<file path="src/rtl/or_nor_arbiter_if.sv">
// Requester/consumer bus of the shared OR/NOR unit.
// The master side is the requester and consumer environment; the slave side is the arbiter.
interface or_nor_arbiter_if #(
   parameter int N   = 4,
   parameter int W   = 8,
   parameter int IDW = 2,
   parameter int CW  = 8
);
   logic [N-1:0]   req_valid;
   logic [N-1:0]   req_ready;
   logic [N*W-1:0] req_x;
   logic [N*W-1:0] req_y;
   logic [N-1:0]   req_e;
   logic           res_valid;
   logic           res_ready;
   logic [W-1:0]   res_w;
   logic [IDW-1:0] res_id;
   logic [CW-1:0]  op_cnt;

   modport master (
      output req_valid, req_x, req_y, req_e, res_ready,
      input  req_ready, res_valid, res_w, res_id, op_cnt
   );

   modport slave (
      input  req_valid, req_x, req_y, req_e, res_ready,
      output req_ready, res_valid, res_w, res_id, op_cnt
   );
endinterface

</file>
<file path="src/rtl/or_nor_arbiter.sv">
// Round-robin shared bitwise OR/NOR unit with a single-entry tagged result register.
// A full register that drains in the same cycle accepts a new operation, so the
// block sustains one operation per cycle when the consumer never stalls.
module or_nor_arbiter #(
   parameter int N   = 4,
   parameter int W   = 8,
   parameter int IDW = 2,
   parameter int CW  = 8
) (
   input  logic                 clk,
   input  logic                 rst_n,
   or_nor_arbiter_if.slave      bus
);

   typedef enum logic [0:0] {
      EMPTY = 1'b0,
      FULL  = 1'b1
   } state_t;

   state_t         state_r;
   logic [W-1:0]   res_w_r;
   logic [IDW-1:0] res_id_r;
   logic [IDW-1:0] ptr_r;
   logic [CW-1:0]  op_cnt_r;

   logic           found_s;
   logic [IDW-1:0] grant_s;
   logic           can_acc_s;
   logic           accept_s;
   logic [W-1:0]   sel_x_s;
   logic [W-1:0]   sel_y_s;
   logic           sel_e_s;
   logic [N-1:0]   req_ready_s;

   // The shared unit: OR, or NOR when the mode bit is set.
   function automatic logic [W-1:0] or_nor(input logic [W-1:0] x,
                                           input logic [W-1:0] y,
                                           input logic         e);
      logic [W-1:0] v;
      v = x | y;
      return e ? ~v : v;
   endfunction

   // Round-robin scan: first valid index at or above ptr, else first valid below ptr.
   always_comb begin
      found_s = 1'b0;
      grant_s = {IDW{1'b0}};
      for (int i = 0; i < N; i++) begin
         if (!found_s && bus.req_valid[i] && (IDW'(i) >= ptr_r)) begin
            found_s = 1'b1;
            grant_s = IDW'(i);
         end else begin
            found_s = found_s;
         end
      end
      for (int i = 0; i < N; i++) begin
         if (!found_s && bus.req_valid[i] && (IDW'(i) < ptr_r)) begin
            found_s = 1'b1;
            grant_s = IDW'(i);
         end else begin
            found_s = found_s;
         end
      end
   end

   // Accept window and the one-hot ready; ready is held low while reset is asserted.
   always_comb begin
      can_acc_s   = (state_r == EMPTY) || bus.res_ready;
      accept_s    = found_s && can_acc_s && rst_n;
      req_ready_s = {N{1'b0}};
      for (int i = 0; i < N; i++) begin
         if (accept_s && (grant_s == IDW'(i))) begin
            req_ready_s[i] = 1'b1;
         end else begin
            req_ready_s[i] = 1'b0;
         end
      end
   end

   // Operand mux for the granted requester (constant part-selects only).
   always_comb begin
      sel_x_s = {W{1'b0}};
      sel_y_s = {W{1'b0}};
      sel_e_s = 1'b0;
      for (int i = 0; i < N; i++) begin
         if (grant_s == IDW'(i)) begin
            sel_x_s = bus.req_x[i*W +: W];
            sel_y_s = bus.req_y[i*W +: W];
            sel_e_s = bus.req_e[i];
         end else begin
            sel_e_s = sel_e_s;
         end
      end
   end

   // Result register FSM: load on accept, drop to EMPTY on a drain without accept.
   always_ff @(posedge clk or negedge rst_n) begin
      if (!rst_n) begin
         state_r  <= EMPTY;
         res_w_r  <= {W{1'b0}};
         res_id_r <= {IDW{1'b0}};
         ptr_r    <= {IDW{1'b0}};
         op_cnt_r <= {CW{1'b0}};
      end else begin
         if (accept_s) begin
            res_w_r  <= or_nor(sel_x_s, sel_y_s, sel_e_s);
            res_id_r <= grant_s;
            ptr_r    <= (grant_s == IDW'(N-1)) ? {IDW{1'b0}} : grant_s + IDW'(1'b1);
            op_cnt_r <= op_cnt_r + CW'(1'b1);
         end else begin
            ptr_r    <= ptr_r;
         end
         case (state_r)
            EMPTY: begin
               if (accept_s) state_r <= FULL;
               else          state_r <= EMPTY;
            end
            FULL: begin
               if (accept_s)           state_r <= FULL;
               else if (bus.res_ready) state_r <= EMPTY;
               else                    state_r <= FULL;
            end
            default: state_r <= EMPTY;
         endcase
      end
   end

   assign bus.req_ready = req_ready_s;
   assign bus.res_valid = (state_r == FULL);
   assign bus.res_w     = res_w_r;
   assign bus.res_id    = res_id_r;
   assign bus.op_cnt    = op_cnt_r;

endmodule
</file>
<file path="src/flat_wrapper.sv">
// flat-port wrapper written by rule: the top's interface ports become plain ports
module or_nor_arbiter_flat 
#(
   parameter int N   = 4,
   parameter int W   = 8,
   parameter int IDW = 2,
   parameter int CW  = 8
)
  (clk, rst_n, bus_req_valid, bus_req_x, bus_req_y, bus_req_e, bus_res_ready, bus_req_ready, bus_res_valid, bus_res_w, bus_res_id, bus_op_cnt);
  or_nor_arbiter_if #(.N(N), .W(W), .IDW(IDW), .CW(CW)) bus_i ();
  input  logic clk;
  input  logic rst_n;
  input wire logic [$bits(bus_i.req_valid)-1:0] bus_req_valid;
  input wire logic [$bits(bus_i.req_x)-1:0] bus_req_x;
  input wire logic [$bits(bus_i.req_y)-1:0] bus_req_y;
  input wire logic [$bits(bus_i.req_e)-1:0] bus_req_e;
  input wire logic [$bits(bus_i.res_ready)-1:0] bus_res_ready;
  output wire logic [$bits(bus_i.req_ready)-1:0] bus_req_ready;
  output wire logic [$bits(bus_i.res_valid)-1:0] bus_res_valid;
  output wire logic [$bits(bus_i.res_w)-1:0] bus_res_w;
  output wire logic [$bits(bus_i.res_id)-1:0] bus_res_id;
  output wire logic [$bits(bus_i.op_cnt)-1:0] bus_op_cnt;
  assign bus_i.req_valid = bus_req_valid;
  assign bus_i.req_x = bus_req_x;
  assign bus_i.req_y = bus_req_y;
  assign bus_i.req_e = bus_req_e;
  assign bus_i.res_ready = bus_res_ready;
  assign bus_req_ready = bus_i.req_ready;
  assign bus_res_valid = bus_i.res_valid;
  assign bus_res_w = bus_i.res_w;
  assign bus_res_id = bus_i.res_id;
  assign bus_op_cnt = bus_i.op_cnt;
  or_nor_arbiter #(.N(N), .W(W), .IDW(IDW), .CW(CW)) u_core (.clk(clk), .rst_n(rst_n), .bus(bus_i));
endmodule
</file>
<file path="config.mk">
export PLATFORM = ihp-sg13g2
export DESIGN_NAME = or_nor_arbiter_flat
export DESIGN_NICKNAME = d
export VERILOG_FILES = /design/src/rtl/or_nor_arbiter_if.sv /design/src/rtl/or_nor_arbiter.sv /design/src/flat_wrapper.sv
export SDC_FILE = /design/constraint.sdc
export NUM_CORES = 1
export LEC_CHECK = 0
export BUFFER_PORTS_ARGS = -buffer_cell sg13g2_buf_1
export CORE_MARGIN = 20
export CORE_UTILIZATION = 41
export CTS_CLUSTER_DIAMETER = 40
export DETAILED_ROUTE_END_ITERATION = 8
export GPL_TIMING_DRIVEN = 0
export MAX_ROUTING_LAYER = Metal4
export PLACE_DENSITY = 0.76
export SYNTH_ARGS = -nofsm -noshare
export SYNTH_HDL_FRONTEND = slang
export SYNTH_SLANG_ARGS = --single-unit
export TNS_END_PERCENT = 50
</file>
<file path="constraint.sdc">
create_clock -name clk -period 1.5 [get_ports clk]
set_input_delay 0.15 -clock clk [delete_from_list [all_inputs] [get_ports clk]]
set_output_delay 0.15 -clock clk [all_outputs]
set_load 0.005 [all_outputs]
</file>
# Word-level counts from Yosys, hierarchy flattened
# Index checks and enable logic that the tools add are counted.
[totals]
register_bits = 21
latch_bits = 0
ram_bits = 0
romBits = 0
in_bits = 75
out_inout_bits = 23
word_cells = 80
mem_count = 0
[classes]
add_sub_neg = 2
n_mul = 0
n_div = 0
order_cmp = 6
n_eq_ne = 3
shifts = 0
mux = 35
bitwise = 3
n_reduce_logical = 26
[op_table]
columns = ["cell", "n"]
rows = [
  ["2-to-1 mux 8 bit", 9],
  ["2-to-1 mux 1 bit", 19],
  ["logical AND 1 bit", 18],
  ["2-to-1 mux 2 bit", 6],
  ["adder 8 x 1 -> 8 bit, second input constant", 1],
  ["NOT 8 bit", 1],
  ["OR 8 bit", 1],
  ["zero test 1 bit", 6],
  ["equality test 2 bit, second input constant", 2],
  ["greater-or-equal comparator 1 x 2 -> 1 bit, first input constant", 2],
  ["less-than comparator 1 x 2 -> 1 bit, first input constant", 2],
  ["adder 2 x 1 -> 2 bit, second input constant", 1],
  ["equality test 2 x 1 -> 1 bit, second input constant", 1],
  ["greater-or-equal comparator 2 bit, first input constant", 1],
  ["zero test 2 bit", 1],
  ["less-than comparator 2 bit, first input constant", 1],
  ["case mux 1 bit (2 select lines)", 1],
  ["logical OR 1 bit", 1],
  ["NOT 1 bit", 1],
]

# Depth between registers and ports, before layout
# Gate-level depths: netlist (run 1).
[depth]
word_depth = 34
ltp_mapped = 9
depth_no_buf = 6

# Least setup slack after synthesis (run 1)
# OpenSTA, ideal clock, no wires.
[synth_timing]
kind = "register to register"
from = "register u_core.ptr_r[1]"
to = "register u_core.res_w_r[0], in the netlist u_core.bus.res_w[0]"
arrival_time_ns = 0.997
required_time_ns = 1.373
path_slack_ns = 0.376
stages_incl_launch_ff = 10
path_buffers = 3
path_cell_list = "dfrbpq_1 -> buf_8 -> nor2_2 -> a221oi_1 -> buf_2 -> nand3b_1 -> nand4_1 -> buf_4 -> xnor2_1 -> o21ai_1"
[synth_between]
elab_chain_cells = 34
elab_cells_between_ends = 58
cone_classes = "order compare: 6; eq/ne: 3; mux: 26; bitwise: 2; reduce/logical: 21"
[synth_rtl]
columns = ["item", "line_no", "text"]
rows = [
  ["start: declaration", "or_nor_arbiter.sv:23", "logic [IDW-1:0] ptr_r;"],
  ["start signal: assignment", "or_nor_arbiter.sv:102", "ptr_r <= {IDW{1'b0}};"],
  ["start signal: assignment", "or_nor_arbiter.sv:108", "ptr_r <= (grant_s == IDW'(N-1)) ? {IDW{1'b0}} : grant_s + IDW'(1'b1);"],
  ["start signal: assignment", "or_nor_arbiter.sv:111", "ptr_r <= ptr_r;"],
  ["greater-or-equal comparator 1 x 2 -> 1 bit", "or_nor_arbiter.sv:49", "if (!found_s && bus.req_valid[i] && (IDW'(i) >= ptr_r)) begin"],
  ["logical AND 1 bit", "or_nor_arbiter.sv:49", ""],
  ["2-to-1 mux 1 bit", "or_nor_arbiter.sv:49", ""],
  ["zero test 1 bit", "or_nor_arbiter.sv:49", ""],
  ["logical AND 1 bit (2 in series)", "or_nor_arbiter.sv:49", ""],
  ["2-to-1 mux 1 bit", "or_nor_arbiter.sv:49", ""],
  ["zero test 1 bit", "or_nor_arbiter.sv:49", ""],
  ["logical AND 1 bit (2 in series)", "or_nor_arbiter.sv:49", ""],
  ["(+12 left out)", "-", ""],
  ["zero test 1 bit", "or_nor_arbiter.sv:57", "if (!found_s && bus.req_valid[i] && (IDW'(i) < ptr_r)) begin"],
  ["logical AND 1 bit (2 in series)", "or_nor_arbiter.sv:57", ""],
  ["2-to-1 mux 2 bit", "or_nor_arbiter.sv:57", ""],
  ["zero test 2 bit", "or_nor_arbiter.sv:86", "if (grant_s == IDW'(i)) begin"],
  ["2-to-1 mux 8 bit (4 in series)", "or_nor_arbiter.sv:86", ""],
  ["OR 8 bit", "or_nor_arbiter.sv:40", "v = x | y;"],
  ["NOT 8 bit", "or_nor_arbiter.sv:41", "return e ? ~v : v;"],
  ["2-to-1 mux 8 bit", "or_nor_arbiter.sv:41", ""],
  ["end signal: assignment", "or_nor_arbiter.sv:100", "res_w_r <= {W{1'b0}};"],
  ["end signal: assignment", "or_nor_arbiter.sv:106", "res_w_r <= or_nor(sel_x_s, sel_y_s, sel_e_s);"],
  ["end: declaration", "or_nor_arbiter.sv:21", "logic [W-1:0] res_w_r;"],
]
# Several ways; a longest one is shown, not always the timed one.
# A chain may end at the register's enable or synchronous reset.

# Final worst setup path (run 1)
[layout_timing]
from = "register u_core.ptr_r[1]"
to = "register u_core.res_w_r[5], in the netlist u_core.bus.res_w[5]"
# The elaborated chain is that of the path after synthesis.

==> impl_metrics.ini, run 1 <==
[setup_path]
critical_path.max_fanout = 8
r2r_slack_ns = 0.08
cp.required_ns = 1.56
regToRegEndpoint = u_core.bus.res_w[5]$_DFFE_PN0P_
path_class = reg -> reg
cp.arrival_ns = 1.48
worstRegToRegCells = 11
crit_path_start_kind = register
r2r_start = u_core.ptr_r[1]$_DFFE_PN0P_
end_kind = register

[clocking]
cts_hold_buffers = 0
htreeDepth = 2
clkTransAtPathRegs_ns = 0.04
root_buffer = buf_4
clk_latency_ns = 0.19
cts_max_path_buffers = 2
cts_tree = built
clock-sinks = 21
cts_buffers = 5

[synth]
yosysWarningCount = 1
synth_area_mm2 = 0.00287
yosysSeqAreaShare_pct = 35.9
ys_ff_latch = 21
ys_top_cells_by_area = dfrbpq_1 (36%), nand4_1 (11%), or2_1 (11%), xnor2_1 (7.6%), o21ai_1 (7.3%)
avgSynthCellArea_um2 = 15.0
synth_top_area_cell = dfrbpq_1
ys_types = 24
yosysTopAreaCellShare_pct = 35.9
postSynthCellCount = 191
synth_nets = 266

[sta]
fin_ws_ns = 0.0776
max_freq_ghz = 0.703
whs_ns = 0.191
hold_viol = 0
period_needed_ns = 1.42
finalCritPeriodShare_pct = 94.8
worst_pin_slew_ns = 0.226
rsz0062_at_grt = yes
drv_fanout = 0
slew_headroom_pct = 91.0
maxSlewViolCount = 0
skew_ns = 0.00195
finalSetupViolCount = 0

[hold_path]
min-delay-start = bus_res_ready
holdPathEnd = u_core.bus.res_valid$_DFF_PN0_
worstHoldPathCells = 3
min_path_type = in -> reg

[die]
die_w_um = 124
fp-row-count = 21
fp.dieH_um = 124
io_pins = 98
taps = 0
die_area_mm2 = 0.0153
core-area_mm2 = 0.00659
start_util_pct = 43.5

[flow_run]
cap_viol_max_count = 0

[grt]
grt_pass1_wl_um = 12100
overflow = 0
grt_max_degree = 9
first_global_vias = 1838
grt_usage_pct = 9.81
antenna_found_initial = 0

[route]
wl_um = 7900
first_pass_iters = 4
wl_per_cell_um = 24.9
ant_nets = 0
num_vias = 1701
drc = 0
initialDrtViolationCount = 81
vias_per_cell = 5.37

[cells_and_area]
n_fill_cell = 379
nNetsFinal = 391
antenna_cells = 0
fin_cells = 317
drive_gt1_share_pct = 9.78
finish.instance_area_mm2 = 0.00388
syn_to_final_growth_pct = 35.3

[pwr]
ir_worst_vdd_mv = 3.12
p_leak_nw = 191
finalPower_mw = 2.17
powerDensity_mw_per_mm2 = 559

[placed_design]
hpwlAfterDp_um = 6790
post_dp_cell_area_mm2 = 0.00370
gp_congestion = 0.792
pre_cts_ws_ns = -0.198
port_buffers = 97
dp.cells = 306

[run_status]
outcome = finished clean
[where the power goes]
| group | internal [mW] | total (mW) | switching (mW) |
|---|---|---|---|
| registers | 1.05 | 1.15 | 0.0977 |
| logic | 0.414 | 0.768 | 0.354 |
| clock network | 0.129 | 0.255 | 0.126 |
[cells in the final DEF (no fill, tap or decap)]
cell type    n
buf_4       14
nor2b_1      3
a21o_1       2
nand3_1      4
nor2_1       6
nor2_2       1
or3_1        1
o21ai_1     23
nand4_1     29
or2_1       34
buf_8        9
nor3_1       2
nand2b_1     4
a221oi_1     1
buf_2        5
a21oi_1      2
nand3b_1     9
xor2_1       1
nor3_2       1
inv_1        5
nand2b_2     1
mux2_1       1
buf_1      109
xnor2_1     15
dfrbpq_1    21
nand2_1     14
[logic make-up (layout without fill, tap and decap cells)]
kind of cell / after synthesis / count (layout) / share of synthesized area (%)
buf+inv: 16 / 142 / 9.49
mux: 1 / 1 / 0.633
flops: 21 / 21 / 35.9
simple gates: 109 / 109 / 36.6
xor+xnor: 16 / 16 / 8.10
compound gates: 28 / 28 / 9.30
[stage by stage]
step	util (%)	TNS, ns
floorplan	-	0
global placement	54.2	-0.0305
detailed placement	56.2	-1.97
CTS	58.1	0
global route	58.9	-0.00557
finish	58.9	0
[cell usage after synthesis]
cell type / instances
or2_1: 34
nand3b_1: 9
o21ai_1: 23
buf_2: 1
nor2_2: 1
nor3_2: 1
mux2_1: 1
inv_1: 2
nand2b_1: 5
a21o_1: 2
buf_8: 7
nand3_1: 4
dfrbpq_1: 21
or3_1: 1
buf_4: 6
nor3_1: 2
xor2_1: 1
nor2b_1: 3
xnor2_1: 15
nand2_1: 14
nor2_1: 6
a21oi_1: 2
a221oi_1: 1
nand4_1: 29
[flip-flops by register name (all words and copies together) (netlist names)]
signal / flops
u_core.bus.res_w: 8
u_core.ptr_r: 2
u_core.bus.res_id: 2
u_core.bus.op_cnt: 8
u_core.bus.res_valid: 1
[per-layer routing]
layer / vias up / share of wire (%) / wire length [µm] / track usage, %
Metal5: - / 0 / 0 / -
Metal4: 0 / 3.5 / 273 / 0.0918
Metal1: 939 / - / - / -
Metal3: 49 / 48 / 3800 / 11.7
Metal2: 713 / 48 / 3820 / 17.0
[worst max-delay path, stage by stage (launching register included)]
cell	delay (ns)
dfrbpq_1	0.19
buf_8	0.07
buf_4	0.10
nor2b_1	0.04
o21ai_1	0.13
buf_8	0.11
buf_2	0.12
nand4_1	0.13
nand4_1	0.08
buf_4	0.13
xnor2_1	0.08
o21ai_1	0.10
[how the worst max path moves through the flow]
stage	from	endpoint	slack, ns	depth (start not counted)
floorplan	u_core.ptr_r[1]$_DFFE_PN0P_	u_core.bus.res_w[0]$_DFFE_PN0P_	0.38	9
global placement	rst_n	u_core.bus.op_cnt[7]$_DFFE_PN0P_	-0.03	6
detailed placement	rst_n	bus_req_ready[3]	-0.20	11
CTS	u_core.ptr_r[1]$_DFFE_PN0P_	u_core.bus.res_w[5]$_DFFE_PN0P_	0.02	11
global route	u_core.ptr_r[1]$_DFFE_PN0P_	u_core.bus.res_w[5]$_DFFE_PN0P_	-0.006	11
finish	u_core.ptr_r[1]$_DFFE_PN0P_	u_core.bus.res_w[5]$_DFFE_PN0P_	0.08	11
[final cells by class]
| cell class | count | area, µm² | share of cell area (%) |
|---|---|---|---|
| Timing Repair Buffer | 118 | 918 | 23.7 |
| Sequential cell | 21 | 1030 | 26.5 |
| Inverter | 2 | 10.9 | 0.281 |
| Clock inverter | 3 | 16.3 | 0.421 |
| Clock buffer | 5 | 72.6 | 1.87 |
| Buffer | 14 | 261 | 6.73 |
| Multi-Input combinational cell | 154 | 1570 | 40.5 |
[repair_timing]
action                                  in CTS  in global routing
pin swaps                                    2                  4
endpoints found under the setup margin      12                 12
gates cloned                                 0                  0
resized for setup                            8                  9
setup buffers                                2                  2
(Power assumes the default switching activity.)
==> run 2, diff against run 1 <==
SETUP_SLACK_MARGIN = 0.1   (was not set)
==> run 2 against run 1 <==
  * Clock-buffer cell count stayed put
  * Largest power group unchanged
  * Die area stayed put
  * Via count is 3.1% higher
  * Register-to-register slack better by 0.10 ns
  * Worst setup slack better by 0.091 ns
  * Global-route usage is 0.28 points higher
  * Critical path type is now reg -> out
  * Non-clock buffer count is 12 higher
  * Sequential power hardly changed
  * Clock skew hardly changed
  * Final cell count is 3.8% higher
  * Worst hold slack worse by 0.015 ns
==> impl_metrics.ini, run 2 (synthesis gave the netlist of run 1 again) <==
[route]
initialDrtViolationCount = 108
num_vias = 1753
first_pass_iters = 4
wl_um = 8160
wl_per_cell_um = 24.8
vias_per_cell = 5.33
drc = 0
ant_nets = 0

[cells_and_area]
drive_gt1_share_pct = 11.6
antenna_cells = 0
nNetsFinal = 403
final_cell_mix = buf_1 (114), or2_1 (34), nand4_1 (29)
fin_util_pct = 61.2
syn_to_final_growth_pct = 40.6
n_fill_cell = 367
final_common_cell = buf_1

[die]
taps = 0
io_pins = 98
die_w_um = 124
fp-row-count = 21
fp.dieH_um = 124
core-area_mm2 = 0.00659
start_util_pct = 43.5
die_area_mm2 = 0.0153

[setup_path]
end_kind = output port
path_cells = buf_8 -> buf_16 -> nor2_2 -> a221oi_1 -> buf_2 -> buf_8 -> buf_1 -> nand2b_1 -> nor2_1 -> buf_1
r2r_slack_ns = 0.18
critPathTopFamily = buffers and inverters
crit_path_start_kind = register
crit_slowest_cell = dfrbpq_1
regToRegEndpoint = u_core.bus.res_w[5]$_DFFE_PN0P_
cp.arrival_ns = 1.18
worstRegToRegCells = 11
crit_buf_inv = 6
critPathMaxStageDelay_ns = 0.19
r2r_start = u_core.ptr_r[1]$_DFFE_PN0P_
cp.required_ns = 1.35
path_class = reg -> out
critical_path.max_fanout = 8

[sta]
fin_ws_ns = 0.168
tns_ns = 0
drv_fanout = 0
rsz0062_at_grt = yes
maxSlewViolCount = 0
period_needed_ns = 1.33
hold_viol = 0
worst_pin_slew_ns = 0.224
skew_ns = 0.00225
finalSetupViolCount = 0
max_freq_ghz = 0.751
whs_ns = 0.175
finalCritPeriodShare_pct = 88.8
slew_headroom_pct = 91.1

[grt]
grt_pass1_wl_um = 12400
antenna_found_initial = 0
first_global_vias = 1853
grt_max_degree = 9
grt_usage_pct = 10.1
overflow = 0

[clocking]
clock-sinks = 21
cts_tree = built
htreeDepth = 2
clkTransAtPathRegs_ns = 0.04
cts_buffers = 5
cts_max_path_buffers = 2
clk_latency_ns = 0.19
root_buffer = buf_4

[hold_path]
min_path_type = in -> reg
worstHoldPathCells = 3
min-delay-start = bus_res_ready
holdPathEnd = u_core.bus.res_valid$_DFF_PN0_

[pwr]
finalPower_mw = 2.23
ir_worst_vdd_mv = 5.20
powerDensity_mw_per_mm2 = 553
p_leak_nw = 185

[placed_design]
port_buffers = 97
hpwlAfterDp_um = 6790
pre_cts_ws_ns = -0.198
gp_congestion = 0.792

[run_status]
outcome = finished clean

[flow_run]
cap_viol_max_count = 0
run 2: changes by cell type in the layout (fill, tap and decap cells not counted):
cell | before | now
buf_1 | 109 | 114
nor3_2 | 1 | 2
nor3_1 | 2 | 1
buf_2 | 5 | 10
buf_16 | 0 | 1
buf_8 | 9 | 10
nand2b_2 | 1 | 0
nand2b_1 | 4 | 5
run 2: metrics by stage:
| stage | area (µm²) | instances |
|---|---|---|
| floorplan | 2870 | 191 |
| global route | 4030 | 329 |
| finish | 4030 | 329 |
| detailed placement | 3700 | 306 |
| global placement | 3570 | 288 |
| CTS | 3940 | 326 |
run 2: worst max-delay path by stage:
stage	start	to	slack, ns	cells past startpoint
floorplan	u_core.ptr_r[1]$_DFFE_PN0P_	u_core.bus.res_w[0]$_DFFE_PN0P_	0.38	9
global placement	rst_n	u_core.bus.op_cnt[7]$_DFFE_PN0P_	-0.03	6
detailed placement	rst_n	bus_req_ready[3]	-0.20	11
CTS	u_core.ptr_r[1]$_DFFE_PN0P_	u_core.bus.res_w[5]$_DFFE_PN0P_	0.10	11
global route	u_core.ptr_r[1]$_DFFE_PN0P_	u_core.bus.res_w[5]$_DFFE_PN0P_	0.06	11
finish	u_core.ptr_r[1]$_DFFE_PN0P_	bus_req_ready[2]	0.17	10
run 2: power breakdown:
part | total [mW] | switching, mW | internal, mW
registers | 1.15 | 0.0990 | 1.05
logic | 0.831 | 0.375 | 0.456
clock network | 0.254 | 0.125 | 0.129
run 2: layout make-up:
cell class / instances / area (µm²) / share of cell area, %
buffer: 14 / 261 / 6.48
clock buffer: 5 / 72.6 / 1.80
clock inverter: 3 / 16.3 / 0.405
inverter: 2 / 10.9 / 0.270
multi-input combinational: 154 / 1570 / 39.0
sequential: 21 / 1030 / 25.5
timing repair buffer: 130 / 1070 / 26.5
run 2: what timing repair did:
| action | 4_1_cts | 5_1_grt |
|---|---|---|
| setup buffers | 12 | 3 |
| pin swaps | 8 | 10 |
| gates resized for setup | 17 | 12 |
| endpoints found under the setup margin | 16 | 15 |
| cloned | 0 | 0 |
| hold buffers | 0 | 0 |
run 2: worst register-to-register path: stages, from the launching register on:
cell,delay [ns]
dfrbpq_1,0.20
buf_8,0.08
buf_16,0.07
nor2_2,0.03
a221oi_1,0.12
buf_2,0.12
buf_8,0.08
nand3b_1,0.07
nand4_1,0.10
buf_4,0.13
xnor2_1,0.10
o21ai_1,0.10
run 2: routing by layer:
layer / part of all wire [%] / vias up / track usage (%) / wire (µm)
Metal5: 0 / - / - / 0
Metal4: 2.6 / 0 / 0.0918 / 208
Metal3: 47 / 43 / 11.6 / 3860
Metal2: 50 / 745 / 18.0 / 4080
Metal1: - / 965 / - / -
